### config.mk
export PLATFORM = ihp-sg13g2
export DESIGN_NAME = sbox_lut_loader
export DESIGN_NICKNAME = d
export VERILOG_FILES = /design/src/rtl/sbox_lut_loader.sv
export SDC_FILE = /design/constraint.sdc
export NUM_CORES = 1
export LEC_CHECK = 0
export BUFFER_PORTS_ARGS = -buffer_cell sg13g2_buf_4
export CAP_MARGIN = 20
export CORE_MARGIN = 24
export CORE_UTILIZATION = 56
export DETAILED_ROUTE_END_ITERATION = 8
export HOLD_SLACK_MARGIN = 0.08
export PLACE_DENSITY_LB_ADDON = 0.12
export SETUP_SLACK_MARGIN = 0.5
export SLEW_MARGIN = 20
export SYNTH_ARGS = -nofsm -noshare
export SYNTH_HDL_FRONTEND = slang
export SYNTH_SLANG_ARGS = --single-unit
### constraint.sdc
create_clock -name clk -period 1.8 [get_ports clk]
set_input_delay 0.27 -clock clk [delete_from_list [all_inputs] [get_ports clk]]
set_output_delay 0.27 -clock clk [all_outputs]
set_load 0.02 [all_outputs]
### src/rtl/sbox_lut_loader.sv
// Write-side sequencer for the programmable ASCON S-box LUT: takes DEPTH entries
// over valid/ready and issues one registered LUT write per accepted entry.
module sbox_lut_loader #(
  parameter int DEPTH  = 32,
  parameter int ADDR_W = 5,
  parameter int DATA_W = 21
) (
  input  logic              clk,
  input  logic              rst,
  input  logic              start_i,
  input  logic              abort_i,
  input  logic              in_valid_i,
  input  logic [DATA_W-1:0] in_data_i,
  output logic              in_ready_o,
  output logic              upd_sbox_o,
  output logic [ADDR_W-1:0] sbox_addr_o,
  output logic [DATA_W-1:0] sbox_new_data_o,
  output logic              lut_busy_o,
  output logic              done_o,
  output logic              aborted_o,
  output logic [ADDR_W:0]   load_cnt_o
);

  typedef enum logic [1:0] {
    IDLE  = 2'd0,
    LOAD  = 2'd1,
    FLUSH = 2'd2
  } state_t;

  localparam logic [ADDR_W-1:0] LAST_IDX = ADDR_W'(DEPTH - 1);

  state_t            state_r;
  logic [ADDR_W-1:0] idx_r;
  logic              accept_s;

  // Ready depends only on state so the upstream never sees a valid->ready loop.
  assign in_ready_o = (state_r == LOAD);
  assign accept_s   = in_valid_i & in_ready_o;

  // Load sequencer: state, write index and all registered outputs.
  always_ff @(posedge clk) begin
    if (rst) begin
      state_r         <= IDLE;
      idx_r           <= '0;
      upd_sbox_o      <= 1'b0;
      sbox_addr_o     <= '0;
      sbox_new_data_o <= '0;
      lut_busy_o      <= 1'b0;
      done_o          <= 1'b0;
      aborted_o       <= 1'b0;
      load_cnt_o      <= '0;
    end else begin
      upd_sbox_o <= 1'b0;
      done_o     <= 1'b0;
      aborted_o  <= 1'b0;
      case (state_r)
        IDLE: begin
          if (start_i) begin
            state_r    <= LOAD;
            idx_r      <= '0;
            load_cnt_o <= '0;
            lut_busy_o <= 1'b1;
          end else begin
            lut_busy_o <= 1'b0;
          end
        end
        LOAD: begin
          // Abort takes priority and swallows any write from a same-edge accept.
          if (abort_i) begin
            state_r    <= IDLE;
            aborted_o  <= 1'b1;
            lut_busy_o <= 1'b0;
          end else if (accept_s) begin
            upd_sbox_o      <= 1'b1;
            sbox_addr_o     <= idx_r;
            sbox_new_data_o <= in_data_i;
            idx_r           <= idx_r + ADDR_W'(1);
            load_cnt_o      <= load_cnt_o + (ADDR_W + 1)'(1);
            if (idx_r == LAST_IDX) begin
              state_r <= FLUSH;
            end else begin
              state_r <= LOAD;
            end
          end else begin
            state_r <= LOAD;
          end
        end
        FLUSH: begin
          state_r    <= IDLE;
          lut_busy_o <= 1'b0;
          if (abort_i) begin
            aborted_o <= 1'b1;
          end else begin
            done_o <= 1'b1;
          end
        end
        default: begin
          state_r    <= IDLE;
          lut_busy_o <= 1'b0;
        end
      endcase
    end
  end

endmodule
### ihp-sg13g2_excerpts/config.mk
# Excerpt of ihp-sg13g2/config.mk
# The design's config.mk overrides what is set with ?=.
export DONT_USE_CELLS += \
sg13g2_lgcp_1 \
sg13g2_sighold \
sg13g2_slgcp_1 \
sg13g2_dfrbp_2
export IO_PLACER_V ?= Metal2
export IO_PLACER_H ?= Metal3
export MIN_ROUTING_LAYER    ?= Metal2
export MAX_ROUTING_LAYER    ?= Metal5
### ihp-sg13g2_excerpts/tech.lef
# Excerpt of ihp-sg13g2/lef/sg13g2_tech.lef
LAYER Metal2
  TYPE ROUTING ;
  DIRECTION VERTICAL ;
  PITCH 0.48 ;
  WIDTH 0.20 ;
END Metal2
LAYER Metal3
  TYPE ROUTING ;
  DIRECTION HORIZONTAL ;
  PITCH 0.42 ;
  WIDTH 0.20 ;
END Metal3
LAYER Metal4
  TYPE ROUTING ;
  DIRECTION VERTICAL ;
  PITCH 0.48 ;
  WIDTH 0.20 ;
END Metal4
LAYER Metal5
  TYPE ROUTING ;
  DIRECTION HORIZONTAL ;
  PITCH 0.42 ;
  WIDTH 0.20 ;
END Metal5
# Excerpt of ihp-sg13g2/lef/sg13g2_stdcell.lef
SITE CoreSite
  CLASS CORE ;
  SIZE 0.48 BY 3.78 ;
END CoreSite
### ihp-sg13g2_excerpts/setRC.tcl
# Excerpt of ihp-sg13g2/setRC.tcl
# kohm/um and pF/um, for estimates until the routed wires are extracted.
set_layer_rc -layer Metal2 -resistance 2.53519E-03 -capacitance 1.69121E-04
set_layer_rc -layer Metal3 -resistance 1.54329E-03 -capacitance 1.82832E-04
set_layer_rc -layer Metal4 -resistance 6.31424E-04 -capacitance 1.66454E-04
set_layer_rc -layer Metal5 -resistance 6.84051E-04 -capacitance 8.57431E-05
set_wire_rc -signal -resistance 2.07259E-03 -capacitance 1.73072E-04
set_wire_rc -clock -resistance 2.48603E-03 -capacitance 1.44812E-04
### ihp-sg13g2_excerpts/cells.lib
/* Parts of the Liberty data used for synthesis and timing (excerpt, values as in the source). It
   holds, for a selection of cell families, the type with the most total area after synthesis of run
   1. It also covers part of the worst setup path after synthesis of run 1. Delay tables are given
   for some arcs of that path, cut to the rows and columns near its slews and loads. Further tables
   are examples, with their first few index points only. Everything else is left out. */
/* ihp-sg13g2/lib/sg13g2_stdcell_typ_1p20V_25C.lib */
library (sg13g2_stdcell_typ_1p20V_25C) {
  delay_model : table_lookup;
  capacitive_load_unit (1,pf);
  leakage_power_unit : "1pW";
  time_unit : "1ns";
  voltage_unit : "1V";
  nom_temperature : 25;
  nom_voltage : 1.2;
  operating_conditions (sg13g2_stdcell_typ_1p20V_25C) {
    process : 1;
    temperature : 25;
    voltage : 1.2;
  }
  power_lut_template (POWER_7x7ds1) {
    variable_1 : input_transition_time;
    variable_2 : total_output_net_capacitance;
  }
  lu_table_template (TIMING_DELAY_7x7ds1) {
    variable_1 : input_net_transition;
    variable_2 : total_output_net_capacitance;
  }
  power_lut_template (passive_POWER_7x1ds1) {
    variable_1 : input_transition_time;
  }
  cell (sg13g2_a21oi_1) {
    area : 9.072;
    cell_leakage_power : 114.477;
    pin (Y) {
      direction : "output";
      function : "!((A1*A2)+B1)";
      timing () {
        related_pin : "A2";
        timing_sense : negative_unate;
        timing_type : combinational;
        cell_rise (TIMING_DELAY_7x7ds1) {
          index_1 ("0.0186, 0.0966, 0.174");
          index_2 ("0.001, 0.0234, 0.039");
          values ( \
            "0.0549455, 0.186451, 0.276798", \
            "0.0831245, 0.219637, 0.310125", \
            "0.100136, 0.247476, 0.338835" \
          );
        }
      }
    }
    pin (A1) {
      direction : "input";
      capacitance : 0.00301392;
    }
    pin (A2) {
      direction : "input";
      capacitance : 0.00304949;
    }
    pin (B1) {
      direction : "input";
      capacitance : 0.00287829;
    }
  }
  cell (sg13g2_and3_1) {
    area : 12.7008;
    pin (X) {
      direction : "output";
      function : "(A*B*C)";
      timing () {
        related_pin : "C";
        timing_sense : positive_unate;
        timing_type : combinational;
        cell_rise (TIMING_DELAY_7x7ds1) {
          index_1 ("0.0186, 0.0966");
          index_2 ("0.001, 0.0234");
          values ( \
            "0.102966, 0.178324", \
            "0.132, 0.208011" \
          );
        }
      }
    }
    pin (A) {
      direction : "input";
      capacitance : 0.00253572;
    }
    pin (B) {
      direction : "input";
      capacitance : 0.00251441;
    }
    pin (C) {
      direction : "input";
      capacitance : 0.00252248;
    }
  }
  cell (sg13g2_buf_8) {
    area : 23.5872;
    pin (X) {
      direction : "output";
      function : "A";
      timing () {
        related_pin : "A";
        timing_sense : positive_unate;
        timing_type : combinational;
        cell_rise (TIMING_DELAY_7x7ds1) {
          index_1 ("0.0186, 0.0966");
          index_2 ("0.001, 0.1872");
          values ( \
            "0.0558704, 0.128711", \
            "0.0936785, 0.167695" \
          );
        }
      }
    }
    pin (A) {
      direction : "input";
      capacitance : 0.00856578;
    }
  }
  cell (sg13g2_dfrbpq_1) {
    area : 48.9888;
    cell_leakage_power : 510.516;
    pin (Q) {
      direction : "output";
      function : "IQ";
      timing () {
        related_pin : "CLK";
        timing_sense : non_unate;
        timing_type : rising_edge;
        cell_rise (TIMING_DELAY_7x7ds1) {
          index_1 ("0.0186, 0.0966, 0.174");
          index_2 ("0.001, 0.0234");
          values ( \
            "0.156312, 0.221556", \
            "0.193883, 0.259702", \
            "0.219552, 0.28525" \
          );
        }
      }
    }
    pin (CLK) {
      direction : "input";
      capacitance : 0.00276968;
      internal_power () {
        rise_power (passive_POWER_7x1ds1) {
          index_1 ("0.0186, 0.0966");
          values ( \
            "0.0110468, 0.0106605" \
          );
        }
      }
    }
    pin (D) {
      direction : "input";
      capacitance : 0.00141962;
    }
    pin (RESET_B) {
      direction : "input";
      capacitance : 0.00508666;
    }
    ff (IQ,IQN) {
      clear : "RESET_B'";
      clocked_on : "CLK";
      next_state : "D";
    }
  }
  cell (sg13g2_nand2_1) {
    area : 7.2576;
    cell_leakage_power : 81.2456;
    pin (Y) {
      direction : "output";
      function : "!(A*B)";
      internal_power () {
        related_pin : "B";
        rise_power (POWER_7x7ds1) {
          index_1 ("0.0186, 0.0966, 0.174");
          index_2 ("0.001, 0.0234");
          values ( \
            "0.00191815, 0.00206323", \
            "0.00176814, 0.00192937", \
            "0.00188254, 0.00186873" \
          );
        }
      }
    }
    pin (A) {
      direction : "input";
      capacitance : 0.00288593;
    }
    pin (B) {
      direction : "input";
      capacitance : 0.00297812;
    }
  }
  cell (sg13g2_nand4_1) {
    area : 10.8864;
    pin (Y) {
      direction : "output";
      function : "!(A*B*C*D)";
      timing () {
        related_pin : "C";
        timing_sense : negative_unate;
        timing_type : combinational;
        cell_fall (TIMING_DELAY_7x7ds1) {
          index_1 ("0.0186, 0.0966, 0.174");
          index_2 ("0.001, 0.0234, 0.039");
          values ( \
            "0.0791897, 0.257114, 0.379621", \
            "0.10484, 0.287102, 0.410026", \
            "0.122763, 0.31317, 0.436788" \
          );
        }
      }
    }
    pin (A) {
      direction : "input";
      capacitance : 0.00287103;
    }
    pin (B) {
      direction : "input";
      capacitance : 0.00301034;
    }
    pin (C) {
      direction : "input";
      capacitance : 0.00302907;
    }
    pin (D) {
      direction : "input";
      capacitance : 0.00299934;
    }
  }
  cell (sg13g2_nor2b_2) {
    area : 12.7008;
    pin (Y) {
      direction : "output";
      function : "!(A+!B_N)";
      timing () {
        related_pin : "B_N";
        timing_sense : positive_unate;
        timing_type : combinational;
        cell_rise (TIMING_DELAY_7x7ds1) {
          index_1 ("0.0186, 0.0966");
          index_2 ("0.001, 0.0468");
          values ( \
            "0.0785573, 0.213982", \
            "0.116584, 0.252127" \
          );
        }
      }
    }
    pin (A) {
      direction : "input";
      capacitance : 0.00567165;
    }
    pin (B_N) {
      direction : "input";
      capacitance : 0.00268047;
    }
  }
}
After elaboration in Yosys (flattened, before gate mapping)
Cells that the tools add are included.
{"block": "classes", "n_eq_ne": 7, "n_bitwise": 5, "reduce_logical": 8, "n_mux": 19, "n_addsub": 2}
{"cell": "two-way mux 6 bit", "n": 3}
{"cell": "two-way mux 5 bit", "n": 3}
{"cell": "case mux 6 bit (2 select lines)", "n": 1}
{"cell": "case mux 5 bit (2 select lines)", "n": 1}
{"cell": "two-way mux 2 bit", "n": 4}
{"cell": "adder 6 x 1 -> 6 bit (second input constant)", "n": 1}
{"cell": "inequality test 2 bit (second input constant)", "n": 3}
{"cell": "OR reduction 2 bit", "n": 3}
{"cell": "adder 5 x 1 -> 5 bit (second input constant)", "n": 1}
{"cell": "equality test 5 bit (second input constant)", "n": 1}
{"cell": "two-way mux 1 bit", "n": 5}
{"cell": "NOT 1 bit", "n": 4}
{"cell": "case mux 2 bit (2 select lines)", "n": 1}
{"cell": "AND reduction 4 bit", "n": 1}
{"cell": "AND reduction 3 bit", "n": 1}
{"cell": "OR reduction 3 bit", "n": 1}
{"cell": "equality test 2 x 1 -> 1 bit (second input constant)", "n": 1}
{"cell": "equality test 2 bit (second input constant)", "n": 1}
{"cell": "logical NOT 2 bit", "n": 1}
{"cell": "inequality test 2 x 1 -> 1 bit (second input constant)", "n": 1}
{"cell": "case mux 1 bit (2 select lines)", "n": 1}
{"cell": "nonzero test 2 bit", "n": 1}
{"cell": "AND 1 bit", "n": 1}
{"block": "word_totals", "regBits": 43, "output_inout_bits": 37, "inputBits": 26, "word_cells": 50}

Logic depth before layout (Yosys ltp)
Gate-level depths: netlist of run 1.
{"block": "depth", "word_depth": 5, "mapped_depth": 6, "depth_no_buf": 4}

Worst setup path after synthesis of run 1
Ideal clock, no wire load.
{"block": "synth_path", "kind": "flip-flop to flip-flop", "start": "reg state_r[0]", "end": "reg load_cnt_o[5]", "setup_ns": 0.126, "slack_ns": 0.861, "arrival_time_ns": 0.813, "t_required_ns": 1.674, "n_path_buf": 2, "synth_period_minus_slack_ns": 0.939, "stages_incl_launch_ff": 7, "path_cell_list": "dfrbpq_1 nor2b_2 and3_1 buf_8 buf_16 nand4_1 a21oi_1"}
{"block": "synth_via", "elab_chain_cells": 4, "word_cells_on_any_way": 9}
{"item": "start, declared", "line": "32", "text": "state_t state_r;"}
{"item": "start signal, assigned", "line": "43", "text": "state_r <= IDLE;"}
{"item": "start signal, assigned", "line": "59", "text": "state_r <= LOAD;"}
{"item": "start signal, assigned", "line": "70", "text": "state_r <= IDLE;"}
{"item": "equality test 2 x 1 -> 1 bit", "line": "37, 56"}
{"item": "AND 1 bit", "line": "38", "text": "assign accept_s = in_valid_i & in_ready_o;"}
{"item": "inequality test 2 x 1 -> 1 bit (no line)"}
{"item": "AND reduction 4 bit (no line)"}
{"item": "end signal, assigned", "line": "78", "text": "load_cnt_o <= load_cnt_o + (ADDR_W + 1)'(1);"}
{"item": "end, declared", "line": "21", "text": "output logic [ADDR_W:0] load_cnt_o"}
Parallel ways exist; a longest one is shown, timed or not.
A chain may end at the register's enable or synchronous reset.

Worst setup path after layout of run 1
{"block": "layout_path", "start": "reg state_r[0]", "end": "reg sbox_new_data_o[13]"}
{"block": "layout_via", "elab_chain_cells": 3}
{"item": "equality test 2 x 1 -> 1 bit (*)", "line": "37, 56"}
{"item": "AND 1 bit", "line": "38"}
{"item": "AND reduction 3 bit (no line) (*)"}
{"item": "end signal, assigned", "line": "76", "text": "sbox_new_data_o <= in_data_i;"}
{"item": "end, declared", "line": "17", "text": "output logic [DATA_W-1:0] sbox_new_data_o,"}
Mark *: on every way between the ends. The rest lies on a longest branch, timed or not.

Use of the excerpt's cells after synthesis of run 1
{"cell": "dfrbpq_1", "n": 43, "total_area_um2": 2106.5}
{"cell": "nand2_1", "n": 59, "total_area_um2": 428.2}
{"cell": "a21oi_1", "n": 39, "total_area_um2": 353.8}
{"cell": "buf_8", "n": 3, "total_area_um2": 70.8}
{"cell": "nand4_1", "n": 4, "total_area_um2": 43.5}
{"cell": "and3_1", "n": 1, "total_area_um2": 12.7}
{"cell": "nor2b_2", "n": 1, "total_area_um2": 12.7}
{"cell": "types not in the excerpt (18)", "n": 55, "total_area_um2": 546.1}
{"cell": "all cells", "n": 205, "total_area_um2": 3574.4}

Worst setup path after synthesis of run 1, arc by arc
Ideal clock, no wire load.
{"block": "synth_path_start", "kind": "flip-flop to flip-flop", "launch_clock_arrival_ns": 0.0000}
{"cell": "dfrbpq_1", "arc": "CLK to Q", "edges": "rise to rise", "input_transition_ns": 0.0000, "output_load_pF": 0.0165, "cell_delay_ns": 0.1925, "t_out_ns": 0.1925}
{"cell": "nor2b_2", "arc": "B_N to Y", "edges": "rise to rise", "input_transition_ns": 0.0767, "output_load_pF": 0.0121, "cell_delay_ns": 0.1397, "t_out_ns": 0.3321}
{"cell": "and3_1", "arc": "C to X", "edges": "rise to rise", "input_transition_ns": 0.0687, "output_load_pF": 0.0087, "cell_delay_ns": 0.1477, "t_out_ns": 0.4798}
{"cell": "buf_8", "arc": "A to X", "edges": "rise to rise", "input_transition_ns": 0.0544, "output_load_pF": 0.0348, "cell_delay_ns": 0.0865, "t_out_ns": 0.5663}
{"cell": "buf_16", "arc": "A to X", "edges": "rise to rise", "input_transition_ns": 0.0322, "output_load_pF": 0.0318, "cell_delay_ns": 0.0687, "t_out_ns": 0.6350}
{"cell": "nand4_1", "arc": "C to Y", "edges": "rise to fall", "input_transition_ns": 0.0225, "output_load_pF": 0.0030, "cell_delay_ns": 0.0964, "t_out_ns": 0.7314}
{"cell": "a21oi_1", "arc": "A2 to Y", "edges": "fall to rise", "input_transition_ns": 0.0847, "output_load_pF": 0.0014, "cell_delay_ns": 0.0813, "t_out_ns": 0.8127}
{"block": "synth_path_end", "arrival_time_ns": 0.8127, "t_required_ns": 1.6738, "slack_ns": 0.8611}

==> reports/results.tsv, run 1 <==
metric	value	unit
synth.distinct_cells	25	
fmax	864	MHz
tritoncts	built	
finalHoldViolCount	0	
fillerInstances	264	
port_buffers	62	
whs_endpoint	done_o$_SDFF_PP0_	
grt_max_degree	9	
seq_area	2110	µm²
clkSinkCount	43	
viasPerCell	5.13	
swShare	15.3	%
synth_largest_area_cell	dfrbpq_1	
leakage	103	nW
synth.area.top_cells	dfrbpq_1 59%, nand2_1 12%, a21oi_1 9.9%	
n_antenna_cell	0	
grt_pass1_vias	1704	
cp-start-kind	register	
grt_pass1_wl	10.9	mm
max-cap-violations	0	
dieArea	16400	µm²
rows	20	
hold_path.class	in2reg	
timing.rr.start	state_r[0]$_SDFFE_PP0P_	
p_per_area	379	nW/µm²
skew	4.55	ps
setup_viol	0	
die_h	128	µm
internal_power	1.55	mW
reg2regPathDepth	6	
peakVddDrop	0.00256	V
numCtsBuffers	9	
min_path_cells	2	
dr.pass1.iters	4	
status	complete, no violations	
critPathMaxFanout	8	
crit_required	1890	ps
post_drt_wl_per_cell	21.5	µm
combPwrFrac	6.2	%
die_w	128	µm
hp-start	abort_i	
seqPwrFrac	71.7	%
multi_input_area	1220	µm²
pin_count	63	
netlist_area	3570	µm²
yosys_warnings	1	
routed_wl	6.98	mm
drtIter0Drc	58	
antenna_found_initial	0	
cp.arrival	1250	ps
synth-main-ff-cell	dfrbpq_1	
worstSetupPathType	reg2reg	
synth_top_area_share	58.9	%
synth_area_per_cell	17.4	µm²
worst_pin_slew	334	ps
drc	0	
dp_hpwl	5.77	mm
synthesis.instances	205	
gp_congestion	0.482	
r2r_end	sbox_new_data_o[13]$_SDFFE_PP0P_	
fanout_violations	0	
final_util	80.4	%
rsz0062_at_grt	false	
tns	0	ps
slew_headroom	86.7	%
postCtsSetupBuffers	0	
drive_gt1_share	23.4	%
synth_common_cells	59 x nand2_1, 43 x dfrbpq_1, 39 x a21oi_1, 13 x o21ai_1, 7 x inv_1	
power.total	1.84	mW
switchingPower	0.281	mW
clockBufferDepth	2	
htreeDepth	3	
clk_pin_slew	40	ps
tap_cells	0	
clkPwrFrac	22.1	%
period_minus_slack	1160	ps
r2r_slack	640	ps
initial_core_util	59.3	%
critPathCaptureType	register	
syn2layout_area_growth	35.5	%
num_vias	1668	
fin_nets	348	
core-area	6020	µm²
antenna_left	0	
track_usage	6.05	%
overflow	0	
insertion_delay	230	ps
finalMaxSlewViolations	0	
root_buffer	buf_4	
ys_seq_elements	43	
yosysSeqAreaShare	58.9	%
yosysMostFrequentCell	nand2_1	
fin_crit_sh	64.3	%
==> worst max-delay path, cell delays in order (launching register included) <==
cell      delay, ps
dfrbpq_1        230
nor2b_2         160
and3_2          200
buf_2           150
buf_1           140
nand2_1          80
a21oi_1          70
==> state kept, by name, indices dropped and copies added (netlist names) <==
name	flops
sbox_new_data_o	21
load_cnt_o	6
idx_r	5
sbox_addr_o	5
state_r	2
aborted_o	1
done_o	1
lut_busy_o	1
upd_sbox_o	1
==> stage by stage <==
step           hold WS (ps)  std cells  worst slack, ps  cell area, µm²
2_1_floorplan           293        247              861            3880
3_3_place_gp            289        311              584            4680
3_5_place_dp            293        311              522            4680
4_1_cts                 189        325              553            4840
5_1_grt                 187        325              515            4840
6_report                193        325              642            4840
==> per-layer routing <==
metal   up-vias  global-route usage (%)  wire (µm)
Metal1      913                       -          -
Metal2      727                    16.8       4070
Metal3       28                    8.45       2800
Metal4        0                       0        104
Metal5        -                       0          0
==> layout make-up <==
cell class              count  share of cell area, %
flip-flops and latches     43                   43.5
repair buffers             76                   20.7
multi-input cells         142                   25.3
inverters                   7                  0.787
tie cells                  43                   6.44
clock buffers               9                   2.70
clock inverters             5                  0.562
==> cell families after synthesis <==
logic type	count (synthesis)	synth area share, %
AO/OA/AOI/OAI	53	13.6
buffers and inverters	19	6.60
flip-flops	43	58.9
other	1	0.203
AND/OR/NAND/NOR	89	20.7
==> repair_timing <==
action | 4_1_cts | 5_1_grt
resized for setup | 0 | 2
setup endpoints to repair | 0 | 8
hold buffers | 0 | 0
==> worst max-delay path by stage <==
stage / start / to / slack, ps / cells after the start
final: state_r[0]$_SDFFE_PP0P_ / sbox_new_data_o[13]$_SDFFE_PP0P_ / 640 / 6
after global routing: state_r[0]$_SDFFE_PP0P_ / sbox_new_data_o[6]$_SDFFE_PP0P_ / 520 / 5
after CTS: state_r[0]$_SDFFE_PP0P_ / sbox_new_data_o[5]$_SDFFE_PP0P_ / 550 / 6
after detailed placement: abort_i / sbox_new_data_o[5]$_SDFFE_PP0P_ / 520 / 7
after global placement: abort_i / sbox_new_data_o[1]$_SDFFE_PP0P_ / 580 / 7
after floorplan: state_r[0]$_SDFFE_PP0P_ / load_cnt_o[5]$_SDFFE_PP0P_ / 860 / 6
==> placed cells by master (no fill, tap or decap), drive strengths merged <==
master / synthesis / routed
tiehi: 1 / 43
nand2: 59 / 59
nand2b: 3 / 3
nor2b: 2 / 2
a21o: 1 / 1
nor4: 1 / 1
and2: 2 / 2
nand4: 4 / 4
nor2: 5 / 5
or3: 4 / 4
nor3: 1 / 1
buf: 12 / 85
nand3b: 3 / 3
a21oi: 39 / 39
nand3: 3 / 3
and4: 1 / 1
and3: 1 / 1
o21ai: 13 / 13
dfrbpq: 43 / 43
inv: 7 / 12
==> power groups by stage <==
| stage | combinational [mW] | sequential (mW) | clock, mW |
|---|---|---|---|
| 2_1_floorplan | 0.0537 | 1.34 | 0 |
| 3_3_place_gp | 0.112 | 1.33 | 0 |
| 3_5_place_dp | 0.114 | 1.33 | 0 |
| 4_1_cts | 0.114 | 1.32 | 0.416 |
| 5_1_grt | 0.127 | 1.32 | 0.451 |
| 6_report | 0.115 | 1.32 | 0.406 |
Power figures use the tool's default switching activity.
==> run 2, diff against run 1 <==
--- a/config.mk
+++ b/config.mk
@@ -8,7 +8,7 @@
 export BUFFER_PORTS_ARGS = -buffer_cell sg13g2_buf_4
 export CAP_MARGIN = 20
 export CORE_MARGIN = 24
-export CORE_UTILIZATION = 56
+export CORE_UTILIZATION = 52
 export DETAILED_ROUTE_END_ITERATION = 8
 export HOLD_SLACK_MARGIN = 0.08
 export PLACE_DENSITY_LB_ADDON = 0.12
==> constraint.sdc (replaced) <==
create_clock -name clk -period 1.1 [get_ports clk]
set_input_delay 0.165 -clock clk [delete_from_list [all_inputs] [get_ports clk]]
set_output_delay 0.165 -clock clk [all_outputs]
set_load 0.02 [all_outputs]
==> reports/results.tsv, run 2 <==
metric	value	unit
die_w	131	µm
htreeDepth	3	
rows	21	
synth_largest_area_cell	dfrbpq_1	
synth.area.top_cells	dfrbpq_1 59%, nand2_1 12%, a21oi_1 9.9%	
status	stopped before the end	
ys_seq_elements	43	
clockBufferDepth	2	
yosysMostFrequentCell	nand2_1	
endpoint_type	sequential cell input	
synth.distinct_cells	25	
worstEndpointGrtRepair	idx_r[1]$_SDFFE_PP0P_/D	
clkSinkCount	43	
haltStage	5_1_grt	
synthesis.instances	205	
root_buffer	buf_4	
netlist_area	3570	µm²
pre_cts_slack	99.2	ps
dp_hpwl	5.58	mm
port_buffers	62	
synth_common_cells	59 x nand2_1, 43 x dfrbpq_1, 39 x a21oi_1, 13 x o21ai_1, 7 x inv_1	
gp_congestion	0.510	
tool.error	[ERROR DPL-0038] Utilization greater than 100%, impossible to legalize	
numCtsBuffers	9	
synth_area_per_cell	17.4	µm²
grt_max_degree	9	
synth_top_area_share	58.9	%
pin_count	63	
synth-main-ff-cell	dfrbpq_1	
initial_core_util	54.5	%
yosysSeqAreaShare	58.9	%
die_h	131	µm
yosys_warnings	1	
## run 2: cell counts after synthesis
No cell type changed its count.
## run 2: through the flow
step / utilization, % / std cells / area [µm²]
after detailed placement: 72.8 / 315 / 4770
after floorplan: - / 247 / 3920
after CTS: 90.8 / 381 / 5950
after global placement: 72.8 / 315 / 4770
## run 2: repair_timing
| item | in CTS |
|---|---|
| pin swaps | 21 |
| setup buffers | 49 |
| endpoints found under the setup margin | 79 |
| endpoints found under the hold margin | 1 |
| hold buffers | 1 |
| gates resized for setup | 111 |
## run 2: logic make-up after synthesis
family,share of synthesized area [%]
buf+inv,6.60
simple gates,20.7
compound gates,13.6
other cells,0.203
flops,58.9
==> run 3, diff against run 2 <==
--- a/config.mk
+++ b/config.mk
@@ -8,11 +8,9 @@
 export BUFFER_PORTS_ARGS = -buffer_cell sg13g2_buf_4
 export CAP_MARGIN = 20
 export CORE_MARGIN = 24
-export CORE_UTILIZATION = 52
+export CORE_UTILIZATION = 40
 export DETAILED_ROUTE_END_ITERATION = 8
-export HOLD_SLACK_MARGIN = 0.08
-export PLACE_DENSITY_LB_ADDON = 0.12
-export SETUP_SLACK_MARGIN = 0.5
+export PLACE_DENSITY_LB_ADDON = 0.15
 export SLEW_MARGIN = 20
 export SYNTH_ARGS = -nofsm -noshare
 export SYNTH_HDL_FRONTEND = slang
==> reports/results.tsv, run 3 (synthesis results as in run 1) <==
metric	value	unit
dieArea	20300	µm²
peakVddDrop	0.00499	V
power.total	3.02	mW
die_h	143	µm
largest_reg_flops	21	
dp_hpwl	5.85	mm
routed_wl	7.09	mm
syn2layout_area_growth	38.8	%
drc	0	
num_vias	1636	
worstSetupPathType	reg2reg	
grt_pass1_vias	1707	
cp_top_family	simple AND/OR/NAND/NOR gates	
crit_required	1200	ps
htreeDepth	3	
status	complete, no violations	
initial_core_util	41.9	%
cp-start-kind	register	
cp_cell_sequence	nor2b_2 > and3_2 > buf_8 > buf_2 > nand2_1 > a21oi_1	
drive_gt1_share	25.2	%
drtIter0Drc	111	
reg_top3	sbox_new_data_o x21, load_cnt_o x6	
leakage	249	nW
finalHoldViolCount	0	
p_per_area	609	nW/µm²
skew	3.51	ps
slowest_stage	dfrbpq_2	
post_drt_wl_per_cell	21.3	µm
rsz0062_at_grt	false	
antenna_left	0	
rows	24	
viasPerCell	4.91	
numCtsBuffers	9	
fin_nets	356	
insertion_delay	230	ps
fin_crit_sh	90.3	%
fillerInstances	485	
dp.cells	316	
overflow	0	
clkSinkCount	43	
max-cap-violations	0	
clk_pin_slew	40	ps
core-area	8530	µm²
pin_count	63	
fmax	1010	MHz
track_usage	5.05	%
fanout_violations	0	
critPathCaptureType	register	
tap_cells	0	
antenna_found_initial	0	
die_w	143	µm
crit_buf_inv	2	
port_buffers	62	
finalMaxSlewViolations	0	
grt_pass1_wl	11.1	mm
final_util	58.1	%
hold_path.class	in2reg	
layout_commonest_cell	buf_4	
slew_headroom	87.7	%
period_minus_slack	993	ps
gp_congestion	0.500	
dr.pass1.iters	4	
critPathMaxFanout	8	
cp.arrival	1090	ps
clockBufferDepth	2	
setup_viol	0	
tritoncts	built	
n_antenna_cell	0	
worst_pin_slew	308	ps
root_buffer	buf_4	
top_register	sbox_new_data_o	
grt_max_degree	9	
cp_slowest_stage_delay	210	ps
tns	0	ps
final_cell_mix	71 x buf_4, 59 x nand2_1, 43 x tiehi	
finalNonFillerCells	333	
[run 3: worst register-to-register path, delay by kind of cell (launching register included)]
kind	cells	stage delay [ps]
compound gates	1	70
buf+inv	2	200
flops	1	210
simple gates	3	370
[run 3: per-layer routing]
| metal | routed length (µm) | vias to the layer above | share of wire, % | track usage, % |
|---|---|---|---|---|
| Metal3 | 2850 | 17 | 40 | 7.39 |
| Metal2 | 4160 | 688 | 59 | 13.6 |
| Metal1 | - | 929 | - | - |
| Metal4 | 65 | 2 | 0.92 | 0 |
| Metal5 | 17 | - | 0.24 | 0 |
[run 3: final timing paths]
path	slack, ps	cells past startpoint	from	endpoint
setup / recovery	110	6	state_r[0]$_SDFFE_PP0P_	sbox_new_data_o[0]$_SDFFE_PP0P_
hold / removal	90	2	abort_i	done_o$_SDFF_PP0_
setup reg to reg	110	6	state_r[0]$_SDFFE_PP0P_	sbox_new_data_o[0]$_SDFFE_PP0P_
hold reg to reg	300	2	sbox_new_data_o[14]$_SDFFE_PP0P_	sbox_new_data_o[14]$_SDFFE_PP0P_
[run 3: where the power goes]
part           switching (mW)  total, mW  internal [mW]
clock                   0.353      0.667          0.314
combinational           0.101      0.199         0.0983
sequential             0.0115       2.15           2.14
[run 3: cell type report]
cell class	count	area, µm²	area share (%)
clock buffers	9	131	2.63
repair buffers	84	1120	22.6
clock inverters	5	27.2	0.549
flip-flops and latches	43	2110	42.5
tie cells	43	312	6.29
inverters	7	38.1	0.768
multi-input cells	142	1220	24.7
[run 3: metrics by stage]
stage               hold WS, ps  instance area, µm²  setup WS [ps]
detailed placement          294                4780           15.7
finish                     89.3                4960            107
CTS                        80.8                4940           31.6
floorplan                   224                3880            161
global route               68.3                4960           7.53
global placement            289                4780           56.4
[run 3: what timing repair did]
| item | 4_1_cts | 5_1_grt |
|---|---|---|
| pin swaps | 0 | 1 |
| endpoints found under the setup margin | 1 | 19 |
| hold buffers | 0 | 0 |
| cloned | 0 | 0 |
| gates resized for setup | 1 | 2 |
| setup buffers | 0 | 3 |
==> run 4, diff against run 3 <==
--- a/config.mk
+++ b/config.mk
@@ -10,6 +10,7 @@
 export CORE_MARGIN = 24
 export CORE_UTILIZATION = 40
 export DETAILED_ROUTE_END_ITERATION = 8
+export HOLD_SLACK_MARGIN = 0.1
 export PLACE_DENSITY_LB_ADDON = 0.15
 export SLEW_MARGIN = 20
 export SYNTH_ARGS = -nofsm -noshare
==> reports/results.tsv, run 4 (synthesis results as in run 1) <==
metric	value	unit
crit_required	1200	ps
dr.pass1.iters	4	
cp_top_family	simple AND/OR/NAND/NOR gates	
gp_congestion	0.500	
setup_viol	0	
dp_hpwl	5.85	mm
critPathMaxFanout	8	
num_vias	1721	
rows	24	
final_cell_mix	71 x buf_4, 59 x nand2_1, 43 x tiehi	
root_buffer	buf_4	
finalHoldViolCount	0	
die_w	143	µm
fin_hold_ws	120	ps
port_buffers	62	
antenna_left	0	
max-cap-violations	0	
n_antenna_cell	0	
clkSinkCount	43	
syn2layout_area_growth	48.4	%
p_per_area	579	nW/µm²
peakVddDrop	0.00536	V
gr-usage-metal3	7.59	%
pin_count	63	
worstSetupPathType	reg2reg	
die_h	143	µm
fin_crit_sh	90.6	%
fin_nets	377	
track_usage	5.21	%
grt_pass1_vias	1783	
rsz0062_at_grt	false	
fillerInstances	456	
cp.arrival	1090	ps
fin_ws	103	ps
drive_gt1_share	23.7	%
status	complete, no violations	
cp_slowest_stage_delay	210	ps
grt_pass1_wl	11.5	mm
reg_top3	sbox_new_data_o x21, load_cnt_o x6	
crit_start	state_r[0]$_SDFFE_PP0P_	
top_register	sbox_new_data_o	
busiest_layer	Metal2	
power.total	3.07	mW
initial_core_util	41.9	%
drc	0	
hold_path.class	in2reg	
finalMaxSlewViolations	0	
fanout_violations	0	
dp.cells	316	
htreeDepth	3	
overflow	0	
tritoncts	built	
fmax	1000	MHz
slew_headroom	87.7	%
viasPerCell	4.86	
seq_area	2110	µm²
multi_input_area	1220	µm²
skew	3.01	ps
timing.rr.start	state_r[0]$_SDFFE_PP0P_	
largest_reg_flops	21	
post_drt_wl_per_cell	20.8	µm
clk_pin_slew	40	ps
tap_cells	0	
leakage	237	nW
dieArea	20300	µm²
pre_cts_slack	15.7	ps
routed_wl	7.36	mm
cp-start-kind	register	
drtIter0Drc	153	
grtUsagemetal2	14.0	%
clockBufferDepth	2	
tns	0	ps
hp-start	in_data_i[0]	
worst_pin_slew	308	ps
grt_max_degree	9	
finalNonFillerCells	354	
cp_cell_sequence	nor2b_2 > and3_2 > buf_8 > buf_2 > nand2_1 > a21oi_1	
antenna_found_initial	0	
critPathCaptureType	register	
insertion_delay	230	ps
slowest_stage	dfrbpq_2	
numCtsBuffers	9	
layout_commonest_cell	buf_4	
crit_buf_inv	2	
core-area	8530	µm²
use_metal4	0	%
period_minus_slack	997	ps
run 4: cell count changes in the layout (fill, tap and decap cells not counted), sizes merged:
cell         before  now
dlygate4sd3       0   21
run 4: layout make-up:
class	count	area share, %
flip-flops and latches	43	39.8
repair buffers	105	27.6
multi-input cells	142	23.1
tie cells	43	5.88
clock buffers	9	2.46
inverters	7	0.718
clock inverters	5	0.513
run 4: tightest hold or removal path, stage by stage:
cell and delay, ps:
buf_4 60, nand2_1 30, a21oi_1 60
run 4: what timing repair did:
| item | CTS | global route |
|---|---|---|
| setup buffers | 0 | 3 |
| hold buffers | 13 | 8 |
| pin swaps | 0 | 1 |
| hold endpoints to repair | 14 | 8 |
| endpoints found under the setup margin | 1 | 19 |
| resized for setup | 1 | 2 |
run 4: path summary, 6_finish.rpt:
kind / to / slack, ps / depth (start not counted)
setup / recovery: sbox_new_data_o[0]$_SDFFE_PP0P_ / 100 / 6
hold / removal: sbox_new_data_o[0]$_SDFFE_PP0P_ / 120 / 3
setup reg to reg: sbox_new_data_o[0]$_SDFFE_PP0P_ / 100 / 6
hold reg to reg: sbox_new_data_o[13]$_SDFFE_PP0P_ / 300 / 2
run 4: layer usage:
metal,vias up,wire (µm),share of wire (%)
Metal5,-,0,0
Metal4,0,112,1.5
Metal1,971,-,-
Metal3,15,2920,40
Metal2,735,4330,59
run 4: power breakdown:
| part | internal, mW | switching, mW | total (mW) |
|---|---|---|---|
| registers | 2.14 | 0.0117 | 2.15 |
| logic | 0.138 | 0.109 | 0.247 |
| clock network | 0.314 | 0.353 | 0.668 |
| total | 2.59 | 0.474 | 3.07 |
run 4: per-stage QoR:
step,utilization [%],area (µm²)
finish,62.1,5300
global route,62.1,5300
CTS,60.3,5150
detailed placement,56.0,4780
global placement,56.0,4780
floorplan,-,3880
